## src/rtl/regfile_write_arbiter.sv

```systemverilog
// Register-file write-port arbiter for WB, LINK and AUX producers with one-entry
// holding slots, starvation override and a pending-write scoreboard.
// Optional per-source statistics counters: define ARB_STATS_EN.
module regfile_write_arbiter #(
   parameter int unsigned STARVE_LIMIT = 4,
   parameter int unsigned NUM_REGS     = 32
) (
   input  logic                        clk,
   input  logic                        rst,
   input  logic                        wb_valid,
   output logic                        wb_ready,
   input  logic [$clog2(NUM_REGS)-1:0] wb_addr,
   input  logic [31:0]                 wb_data,
   input  logic                        link_valid,
   output logic                        link_ready,
   input  logic [31:0]                 link_data,
   input  logic                        aux_valid,
   output logic                        aux_ready,
   input  logic [$clog2(NUM_REGS)-1:0] aux_addr,
   input  logic [31:0]                 aux_data,
   output logic                        wr_en,
   output logic [$clog2(NUM_REGS)-1:0] wr_addr,
   output logic [31:0]                 wr_data,
`ifdef ARB_STATS_EN
   output logic [31:0]                 stat_wb,
   output logic [31:0]                 stat_link,
   output logic [31:0]                 stat_aux,
   output logic [31:0]                 stat_conflict,
`endif
   output logic [NUM_REGS-1:0]         pending_mask
);
   localparam int unsigned   AW        = $clog2(NUM_REGS);
   localparam logic [AW-1:0] LINK_ADDR = AW'(NUM_REGS - 1);
   localparam logic [AW-1:0] ZERO_ADDR = '0;
   localparam logic [3:0]    LIMIT     = 4'(STARVE_LIMIT);

   logic          wb_full_q, wb_full_d, link_full_q, link_full_d, aux_full_q, aux_full_d;
   logic [AW-1:0] wb_addr_q, wb_addr_d, aux_addr_q, aux_addr_d;
   logic [31:0]   wb_data_q, wb_data_d, link_data_q, link_data_d, aux_data_q, aux_data_d;
   logic [3:0]    link_wait_q, link_wait_d, aux_wait_q, aux_wait_d;
   logic          wr_en_q, wr_en_d;
   logic [AW-1:0] wr_addr_q, wr_addr_d;
   logic [31:0]   wr_data_q, wr_data_d;
   logic          gnt_wb_s, gnt_link_s, gnt_aux_s;
   logic          conflict_wb_s, conflict_link_s, conflict_aux_s;
   logic          wb_acc_s, link_acc_s, aux_acc_s;

   // r0 never appears on the scoreboard
   function automatic logic [NUM_REGS-1:0] dec_reg(input logic en, input logic [AW-1:0] addr);
      logic [NUM_REGS-1:0] v;
      v = '0;
      if (en && (addr != ZERO_ADDR)) v[addr] = 1'b1;
      else v = '0;
      return v;
   endfunction

   // Grant: starved LINK, starved AUX, then fixed WB > LINK > AUX
   always_comb begin
      gnt_wb_s   = 1'b0;
      gnt_link_s = 1'b0;
      gnt_aux_s  = 1'b0;
      if (link_full_q && (link_wait_q == LIMIT)) gnt_link_s = 1'b1;
      else if (aux_full_q && (aux_wait_q == LIMIT)) gnt_aux_s = 1'b1;
      else if (wb_full_q) gnt_wb_s = 1'b1;
      else if (link_full_q) gnt_link_s = 1'b1;
      else if (aux_full_q) gnt_aux_s = 1'b1;
      else gnt_wb_s = 1'b0;
   end

   // Block a producer whose target is still held by another slot, keeping per-register order
   always_comb begin
      conflict_wb_s   = (link_full_q && (wb_addr == LINK_ADDR)) || (aux_full_q && (wb_addr == aux_addr_q));
      conflict_link_s = (wb_full_q && (wb_addr_q == LINK_ADDR)) || (aux_full_q && (aux_addr_q == LINK_ADDR));
      conflict_aux_s  = (wb_full_q && (aux_addr == wb_addr_q)) || (link_full_q && (aux_addr == LINK_ADDR));
      wb_ready        = (!wb_full_q || gnt_wb_s) && !conflict_wb_s;
      link_ready      = (!link_full_q || gnt_link_s) && !conflict_link_s;
      aux_ready       = (!aux_full_q || gnt_aux_s) && !conflict_aux_s;
      wb_acc_s        = wb_valid && wb_ready;
      link_acc_s      = link_valid && link_ready;
      aux_acc_s       = aux_valid && aux_ready;
   end

   // Slot refill/drain, wait counters and the write-port mux
   always_comb begin
      wb_full_d   = wb_acc_s || (wb_full_q && !gnt_wb_s);
      wb_addr_d   = wb_acc_s ? wb_addr : wb_addr_q;
      wb_data_d   = wb_acc_s ? wb_data : wb_data_q;
      link_full_d = link_acc_s || (link_full_q && !gnt_link_s);
      link_data_d = link_acc_s ? link_data : link_data_q;
      aux_full_d  = aux_acc_s || (aux_full_q && !gnt_aux_s);
      aux_addr_d  = aux_acc_s ? aux_addr : aux_addr_q;
      aux_data_d  = aux_acc_s ? aux_data : aux_data_q;
      link_wait_d = 4'd0;
      aux_wait_d  = 4'd0;
      if (link_full_q && !gnt_link_s) link_wait_d = (link_wait_q == LIMIT) ? LIMIT : link_wait_q + 4'd1;
      else link_wait_d = 4'd0;
      if (aux_full_q && !gnt_aux_s) aux_wait_d = (aux_wait_q == LIMIT) ? LIMIT : aux_wait_q + 4'd1;
      else aux_wait_d = 4'd0;
      wr_en_d   = 1'b0;
      wr_addr_d = wr_addr_q;
      wr_data_d = wr_data_q;
      if (gnt_wb_s) begin
         wr_en_d   = (wb_addr_q != ZERO_ADDR);
         wr_addr_d = wb_addr_q;
         wr_data_d = wb_data_q;
      end else if (gnt_link_s) begin
         wr_en_d   = 1'b1;
         wr_addr_d = LINK_ADDR;
         wr_data_d = link_data_q;
      end else if (gnt_aux_s) begin
         wr_en_d   = (aux_addr_q != ZERO_ADDR);
         wr_addr_d = aux_addr_q;
         wr_data_d = aux_data_q;
      end else begin
         wr_en_d = 1'b0;
      end
   end

   // State registers; reset drops any held writes
   always_ff @(posedge clk) begin
      if (rst) begin
         wb_full_q   <= 1'b0;
         wb_addr_q   <= '0;
         wb_data_q   <= 32'd0;
         link_full_q <= 1'b0;
         link_data_q <= 32'd0;
         aux_full_q  <= 1'b0;
         aux_addr_q  <= '0;
         aux_data_q  <= 32'd0;
         link_wait_q <= 4'd0;
         aux_wait_q  <= 4'd0;
         wr_en_q     <= 1'b0;
         wr_addr_q   <= '0;
         wr_data_q   <= 32'd0;
      end else begin
         wb_full_q   <= wb_full_d;
         wb_addr_q   <= wb_addr_d;
         wb_data_q   <= wb_data_d;
         link_full_q <= link_full_d;
         link_data_q <= link_data_d;
         aux_full_q  <= aux_full_d;
         aux_addr_q  <= aux_addr_d;
         aux_data_q  <= aux_data_d;
         link_wait_q <= link_wait_d;
         aux_wait_q  <= aux_wait_d;
         wr_en_q     <= wr_en_d;
         wr_addr_q   <= wr_addr_d;
         wr_data_q   <= wr_data_d;
      end
   end

   assign wr_en        = wr_en_q;
   assign wr_addr      = wr_addr_q;
   assign wr_data      = wr_data_q;
   assign pending_mask = dec_reg(wb_full_q, wb_addr_q) | dec_reg(link_full_q, LINK_ADDR)
                       | dec_reg(aux_full_q, aux_addr_q) | dec_reg(wr_en_q, wr_addr_q);

`ifdef ARB_STATS_EN
   logic [31:0] stat_wb_q, stat_wb_d, stat_link_q, stat_link_d;
   logic [31:0] stat_aux_q, stat_aux_d, stat_conflict_q, stat_conflict_d;

   // Counters advance on the edge that issues the counted write
   always_comb begin
      stat_wb_d       = stat_wb_q + ((gnt_wb_s && (wb_addr_q != ZERO_ADDR)) ? 32'd1 : 32'd0);
      stat_link_d     = stat_link_q + (gnt_link_s ? 32'd1 : 32'd0);
      stat_aux_d      = stat_aux_q + ((gnt_aux_s && (aux_addr_q != ZERO_ADDR)) ? 32'd1 : 32'd0);
      stat_conflict_d = stat_conflict_q +
                        (((wb_valid && conflict_wb_s) || (link_valid && conflict_link_s) ||
                          (aux_valid && conflict_aux_s)) ? 32'd1 : 32'd0);
   end

   // Statistics registers
   always_ff @(posedge clk) begin
      if (rst) begin
         stat_wb_q       <= 32'd0;
         stat_link_q     <= 32'd0;
         stat_aux_q      <= 32'd0;
         stat_conflict_q <= 32'd0;
      end else begin
         stat_wb_q       <= stat_wb_d;
         stat_link_q     <= stat_link_d;
         stat_aux_q      <= stat_aux_d;
         stat_conflict_q <= stat_conflict_d;
      end
   end

   assign stat_wb       = stat_wb_q;
   assign stat_link     = stat_link_q;
   assign stat_aux      = stat_aux_q;
   assign stat_conflict = stat_conflict_q;
`endif
endmodule

```

## config.mk

```make
export PLATFORM = ihp-sg13g2
export DESIGN_NAME = regfile_write_arbiter
export DESIGN_NICKNAME = d
export VERILOG_FILES = /design/src/rtl/regfile_write_arbiter.sv
export SDC_FILE = /design/constraint.sdc
export NUM_CORES = 1
export LEC_CHECK = 0
export CAP_MARGIN = 10
export CORE_AREA = 18 18 262 265
export DETAILED_ROUTE_END_ITERATION = 8
export DIE_AREA = 0 0 280 283
export DONT_BUFFER_PORTS = 1
export GPL_ROUTABILITY_DRIVEN = 0
export PLACE_DENSITY_LB_ADDON = 0.25
export SYNTH_ARGS = -nofsm -noshare
export SYNTH_HDL_FRONTEND = slang
export SYNTH_SLANG_ARGS = --single-unit
```

## constraint.sdc

```tcl
create_clock -name clk -period 1.3 [get_ports clk]
set_clock_uncertainty 0.1 [all_clocks]
set_input_delay 0.13 -clock clk [delete_from_list [all_inputs] [get_ports clk]]
set_output_delay 0.13 -clock clk [all_outputs]
set_load 0.01 [all_outputs]
```

==> Word-level counts from Yosys, hierarchy flattened <==
Cells that the tools add are included.
{ "totals": {"output_inout_bits": 73, "mem_count": 0, "wordCells": 117, "ff_bits": 155, "romBits": 0, "mem_bits_rw": 0, "latchBits": 0, "input_bits": 111} }
{ "classes": {"add_sub_neg": 2, "bitwise": 5, "reduce_logical": 49, "div": 0, "shift": 0, "multipliers": 0, "muxes": 32, "n_eq_ne": 8, "n_lt_le_gt_ge": 6} }
{ "ops": {"columns": ["operator", "count"], "rows": [
  ["two-way mux 32 bit", 6],
  ["bitwise OR 32 bit", 3],
  ["logical AND 1 bit", 23],
  ["equality test 5 bit (second input constant)", 4],
  ["less-than comparator 5 x 6 -> 1 bit (second input constant)", 3],
  ["two-way mux 1 bit", 18],
  ["demux 1 bit (select 5 bit)", 3],
  ["greater-or-equal comparator 5 x 1 -> 1 bit (second input constant)", 3],
  ["two-way mux 5 bit", 3],
  ["nonzero test 5 bit", 3],
  ["equality test 5 bit", 2],
  ["logical NOT 1 bit", 9],
  ["logical OR 1 bit", 9],
  ["adder 4 x 1 -> 4 bit (second input constant)", 2],
  ["equality test 4 x 3 -> 1 bit (second input constant)", 2],
  ["two-way mux 3 bit", 2],
  ["OR reduction 3 bit", 2],
  ["OR reduction 2 bit", 2],
  ["nonzero test 3 bit", 1],
  ["NOT 1 bit", 2]
]} }

==> Depth between registers and ports, before layout <==
{ "logic_depth": {"word_depth": 9, "depth_mapped": 9, "ltp_nobuf": 5} }

==> Least setup slack after synthesis <==
Ideal clock, no wire load.
{ "synth_path": {"path_type": "flip-flop to flip-flop", "startpoint": "register wb_addr_q[1]", "endpoint": "register link_data_q[10]", "synth_period_minus_slack_ns": 1.338, "path_buffers": 4, "arrival_time_ns": 1.116, "path_stages_with_launch": 10, "setup_slack_ns": -0.038, "setup_time_ns": 0.122, "required_ns": 1.078, "cell_sequence": "dfrbpq_1 > buf_16 > and2_2 > buf_8 > and3_1 > a22oi_1 > and3_1 > buf_8 > buf_16 > mux2_1"} }
{ "synth_between": {"elab_chain_cells": 6} }
{ "synth_lines": {"columns": ["element", "line_no", "source"], "rows": [
  ["start: declaration", "38", "logic [AW-1:0] wb_addr_q, wb_addr_d, aux_addr_q, aux_addr_d;"],
  ["start signal: assignment", "137", "wb_addr_q <= wb_addr_d;"],
  ["equality test 5 bit", "73", "conflict_link_s = (wb_full_q && (wb_addr_q == LINK_ADDR)) || (aux_full_q && (aux_addr_q == LINK_ADDR));"],
  ["logical AND 1 bit", "73", null],
  ["logical OR 1 bit", "73", null],
  ["logical NOT 1 bit", "76", "link_ready = (!link_full_q || gnt_link_s) && !conflict_link_s;"],
  ["logical AND 1 bit", "76", null],
  ["logical AND 1 bit", "79", "link_acc_s = link_valid && link_ready;"],
  ["end signal: assignment", "140", "link_data_q <= link_data_d;"],
  ["end: declaration", "39", "logic [31:0] wb_data_q, wb_data_d, link_data_q, link_data_d, aux_data_q, aux_data_d;"]
]} }
No other way between the ends.
A chain may end at the register's enable or synchronous reset.

==> Final worst setup path <==
{ "layout_path": {"startpoint": "register aux_wait_q[1]", "endpoint": "output link_ready"} }
{ "layout_between": {"elab_chain_cells": 6} }
{ "layout_lines": {"columns": ["element", "line_no", "source"], "rows": [
  ["start: declaration", "40", "logic [3:0] link_wait_q, link_wait_d, aux_wait_q, aux_wait_d;"],
  ["start signal: assignment", "145", "aux_wait_q <= aux_wait_d;"],
  ["equality test 4 x 3 -> 1 bit", "63", "else if (aux_full_q && (aux_wait_q == LIMIT)) gnt_aux_s = 1'b1;"],
  ["logical AND 1 bit", "63", null],
  ["two-way mux 1 bit", "63", null],
  ["two-way mux 1 bit", "62", "if (link_full_q && (link_wait_q == LIMIT)) gnt_link_s = 1'b1;"],
  ["logical OR 1 bit", "76", null],
  ["logical AND 1 bit", "76", null],
  ["end: declaration", "15", "output logic link_ready,"]
]} }
No other way between the ends.

==> results_dict.tcl <==
set metrics [dict create \
    drive_gt1_share_pct 15.08 \
    wl_per_cell_um 29.72 \
    dr.pass1.iters 5 \
    syn2layout_area_growth_pct 50.28 \
    irDropWorstVdd_mv 8.507 \
    synth_area_um2 17640 \
    clock_path_buffers 3 \
    ctsRootBufferMaster "buf_8" \
    synthTopCellsByArea "dfrbpq_1 (43%), nor2b_1 (11%), mux2_1 (11%)" \
    grt_use_total_pct 8.013 \
    metal2_length_um 26120 \
    wl_um 49370 \
    dp_slack_ps -107.4 \
    antenna_found_initial 0 \
    synth_mux_area_share_pct 10.91 \
    r2r_setup_slack_ps -90 \
    tightest_slew_ps 284.8 \
    crit_path_frequent_cell "buf_2" \
    io_buffers 0 \
    cts_tree "done" \
    grt_max_degree 159 \
    synth_top_cell_by_area "dfrbpq_1" \
    rows 65 \
    ios 184 \
    finalHoldViolCount 3 \
    cts-htree-levels 5 \
    dp_hpwl_um 32040 \
    cpPeakStageDelay_ps 170 \
    vias 9096 \
    r2r_start "aux_wait_q[1]" \
    worst_setup_path_start_kind "flop" \
    die_w_um 280 \
    crit_fanout 3 \
    synth-seq-cells 155 \
    clkTransAtPathRegs_ps 30 \
    synth-simple-area-share_pct 26.03 \
    slew_headroom_pct 88.64 \
    antenna_left 0 \
    grt_pass1_wl_um 72460 \
    rsz0062_at_grt "yes" \
    first_iter_violations 420 \
    numCtsBuffers 49 \
    postSynthAreaPerCell_um2 16.08 \
    pwr_density_cell_nw_per_um2 542.5 \
    timing.rr.end "link_data_q[1]" \
    critical_path_arrival_ps 1220 \
    yosys_warnings 1 \
    slew_violations 0 \
    fin_crit_ps 1450 \
    hold_start "rst" \
    grt_pass1_vias 9705 \
    route.metal4.wl_um 934 \
    finalNonFillerCells 1661 \
    dp.cells 1288 \
    taps 0 \
    wl_metal3_um 22270 \
    netlist_instances 1097 \
    timing.critical_path.buf_inv 2 \
    violations "hold timing, fanout limit, setup timing" \
    ys_seq_area_share_pct 43.06 \
    period_share_pct 111.5 \
    p_leak_nw 2315 \
    synth_comb_area_leader "simple AND/OR/NAND/NOR gates" \
    setup_viol 167 \
    drv_fanout 1 \
    grt_overflow 0 \
    hp-class "input pin to flop" \
    critPathSlowestCell "dfrbpq_1" \
    fp.dieH_um 283 \
    outcome "finished, violations left" \
    reg2reg_depth 9 \
    hold_end "link_data_q[27]" \
    synth.top_cell.area_share_pct 43.06 \
    hold_ws_ps -80.42 \
    worstSetupEndpointType "output port" \
    die-area_um2 79240 \
    nNetsFinal 1766 \
    start_util_pct 29.49 \
    post-route-worst-setup-slack_ps -149.9 \
    cap_violations 0 \
    clock_latency_ps 370 \
    highest_layer "Metal5" \
    cts_sinks 155 \
    drc_errors 0 \
    critical_path_class "flop to output port" \
    power_mw 14.38 \
    synth_xor_area_share_pct 1.317 \
    via_per_inst 5.476 \
    synth-compound-area-share_pct 10.06 \
    cp_cell_sequence "nand2b_2 -> nor4_2 -> buf_2 -> o21ai_1 -> buf_2 -> and2_2" \
    cp_top_family "simple AND/OR/NAND/NOR gates" \
    worstPathRequired_ps 1070 \
    max_freq_mhz 689.7 \
    min_path_cells 2 \
    coreArea_um2 59790 \
    synth.distinct_cells 38 \
]
per-stage QoR:
stage	area [um^2]	setup TNS, ps	utilization (%)
2_1_floorplan	18760	-92.63	-
3_3_place_gp	19250	-1484	32.19
3_5_place_dp	19250	-3108	32.19
4_1_cts	25870	-20030	43.26
5_1_grt	26490	-24170	44.30
6_report	26500	-10340	44.32
state kept, by name, summed over array words and instances (netlist names), 4 cells and up:
name         flops
link_data_q     32
wb_data_q       32
wr_addr          5
aux_wait_q       4
wb_addr_q        5
aux_data_q      32
aux_addr_q       5
link_wait_q      4
wr_data         32
cell families after synthesis:
family,count (synthesis)
muxes,106
AOI/OAI and AO/OA,169
buffers and inverters,150
DFF,155
other,2
xor gates and xnor gates,16
and+or+nand+nor,499
per-layer routing:
layer   track usage, %  vias up
Metal5               0        -
Metal1               -     4797
Metal3           13.21      156
Metal4               0        7
Metal2           19.37     4136
layout by cell type (no fill, tap or decap), types with 2 or more instances in the layout:
cell type,n
buf_4,13
buf_16,33
a22oi_1,29
dfrbpq_1,140
dfrbpq_2,15
nor4_1,3
xnor2_1,6
xor2_1,10
and2_1,38
nor2b_1,215
buf_2,41
buf_8,70
dlygate4sd2_1,2
nor3_1,36
nand3_1,16
nor2b_2,4
nor3_2,10
a21oi_1,46
buf_1,90
antennanp,3
mux2_1,106
and3_1,4
dlygate4sd3_1,262
or3_1,33
nand2b_1,39
inv_4,2
inv_1,43
nor2_1,12
nand4_1,5
and2_2,2
a221oi_1,32
nand2_1,26
tiehi,155
o21ai_1,56
nand2b_2,3
nand2_2,28
a21oi_2,5
nor4_2,4
nor2_2,18
cells in the mapped netlist:
cell type	n
nor2b_1	219
dfrbpq_1	155
mux2_1	106
o21ai_1	56
buf_1	55
nand2_1	53
a21oi_1	49
nor3_1	45
nand2b_1	41
inv_1	40
and2_1	39
or3_1	33
a221oi_1	32
a22oi_1	29
nor2_1	29
buf_2	25
nand3_1	16
buf_4	13
buf_8	12
xor2_1	10
xnor2_1	6
nand4_1	5
and3_1	4
buf_16	4
nor4_1	4
nor4_2	3
a21oi_2	2
or2_1	2
a21o_1	1
and2_2	1
inv_4	1
nand2_2	1
nand2b_2	1
nor2_2	1
nor3_2	1
or4_1	1
tiehi	1
tielo	1
power breakdown:
group	internal, mW	switching (mW)
clock network	3.66	1.72
registers	6.86	0.188
logic	1.21	0.729
total	11.7	2.64
worst max path at each step:
stage	startpoint	to	slack, ps	cells past startpoint
finish	aux_wait_q[1]	link_ready	-150	6
CTS	aux_wait_q[1]	link_ready	-230	6
floorplan	wb_addr_q[1]	link_data_q[10]	-3	9
global route	aux_wait_q[1]	link_ready	-250	6
global placement	aux_full_q	wr_data[14]	-70	7
detailed placement	aux_full_q	wr_data[14]	-110	7
cell type report:
type,instances,area (um^2)
multi-input cells,790,8802
inverters,41,235.9
clock inverters,5,27.22
diodes,3,16.33
clock buffers,49,1504
fillers,3547,33290
flip-flops and latches,155,7620
repair buffers,462,7165
tie cells,156,1132
repair_timing:
action / in CTS / in global routing
hold buffers: 264 / 0
endpoints found under the hold margin: 151 / 0
endpoints found under the setup margin: 158 / 189
pin swaps: 26 / 44
setup buffers: 34 / 12
gates resized for setup: 96 / 77
Note: power is estimated with default switching activity, not from simulation.
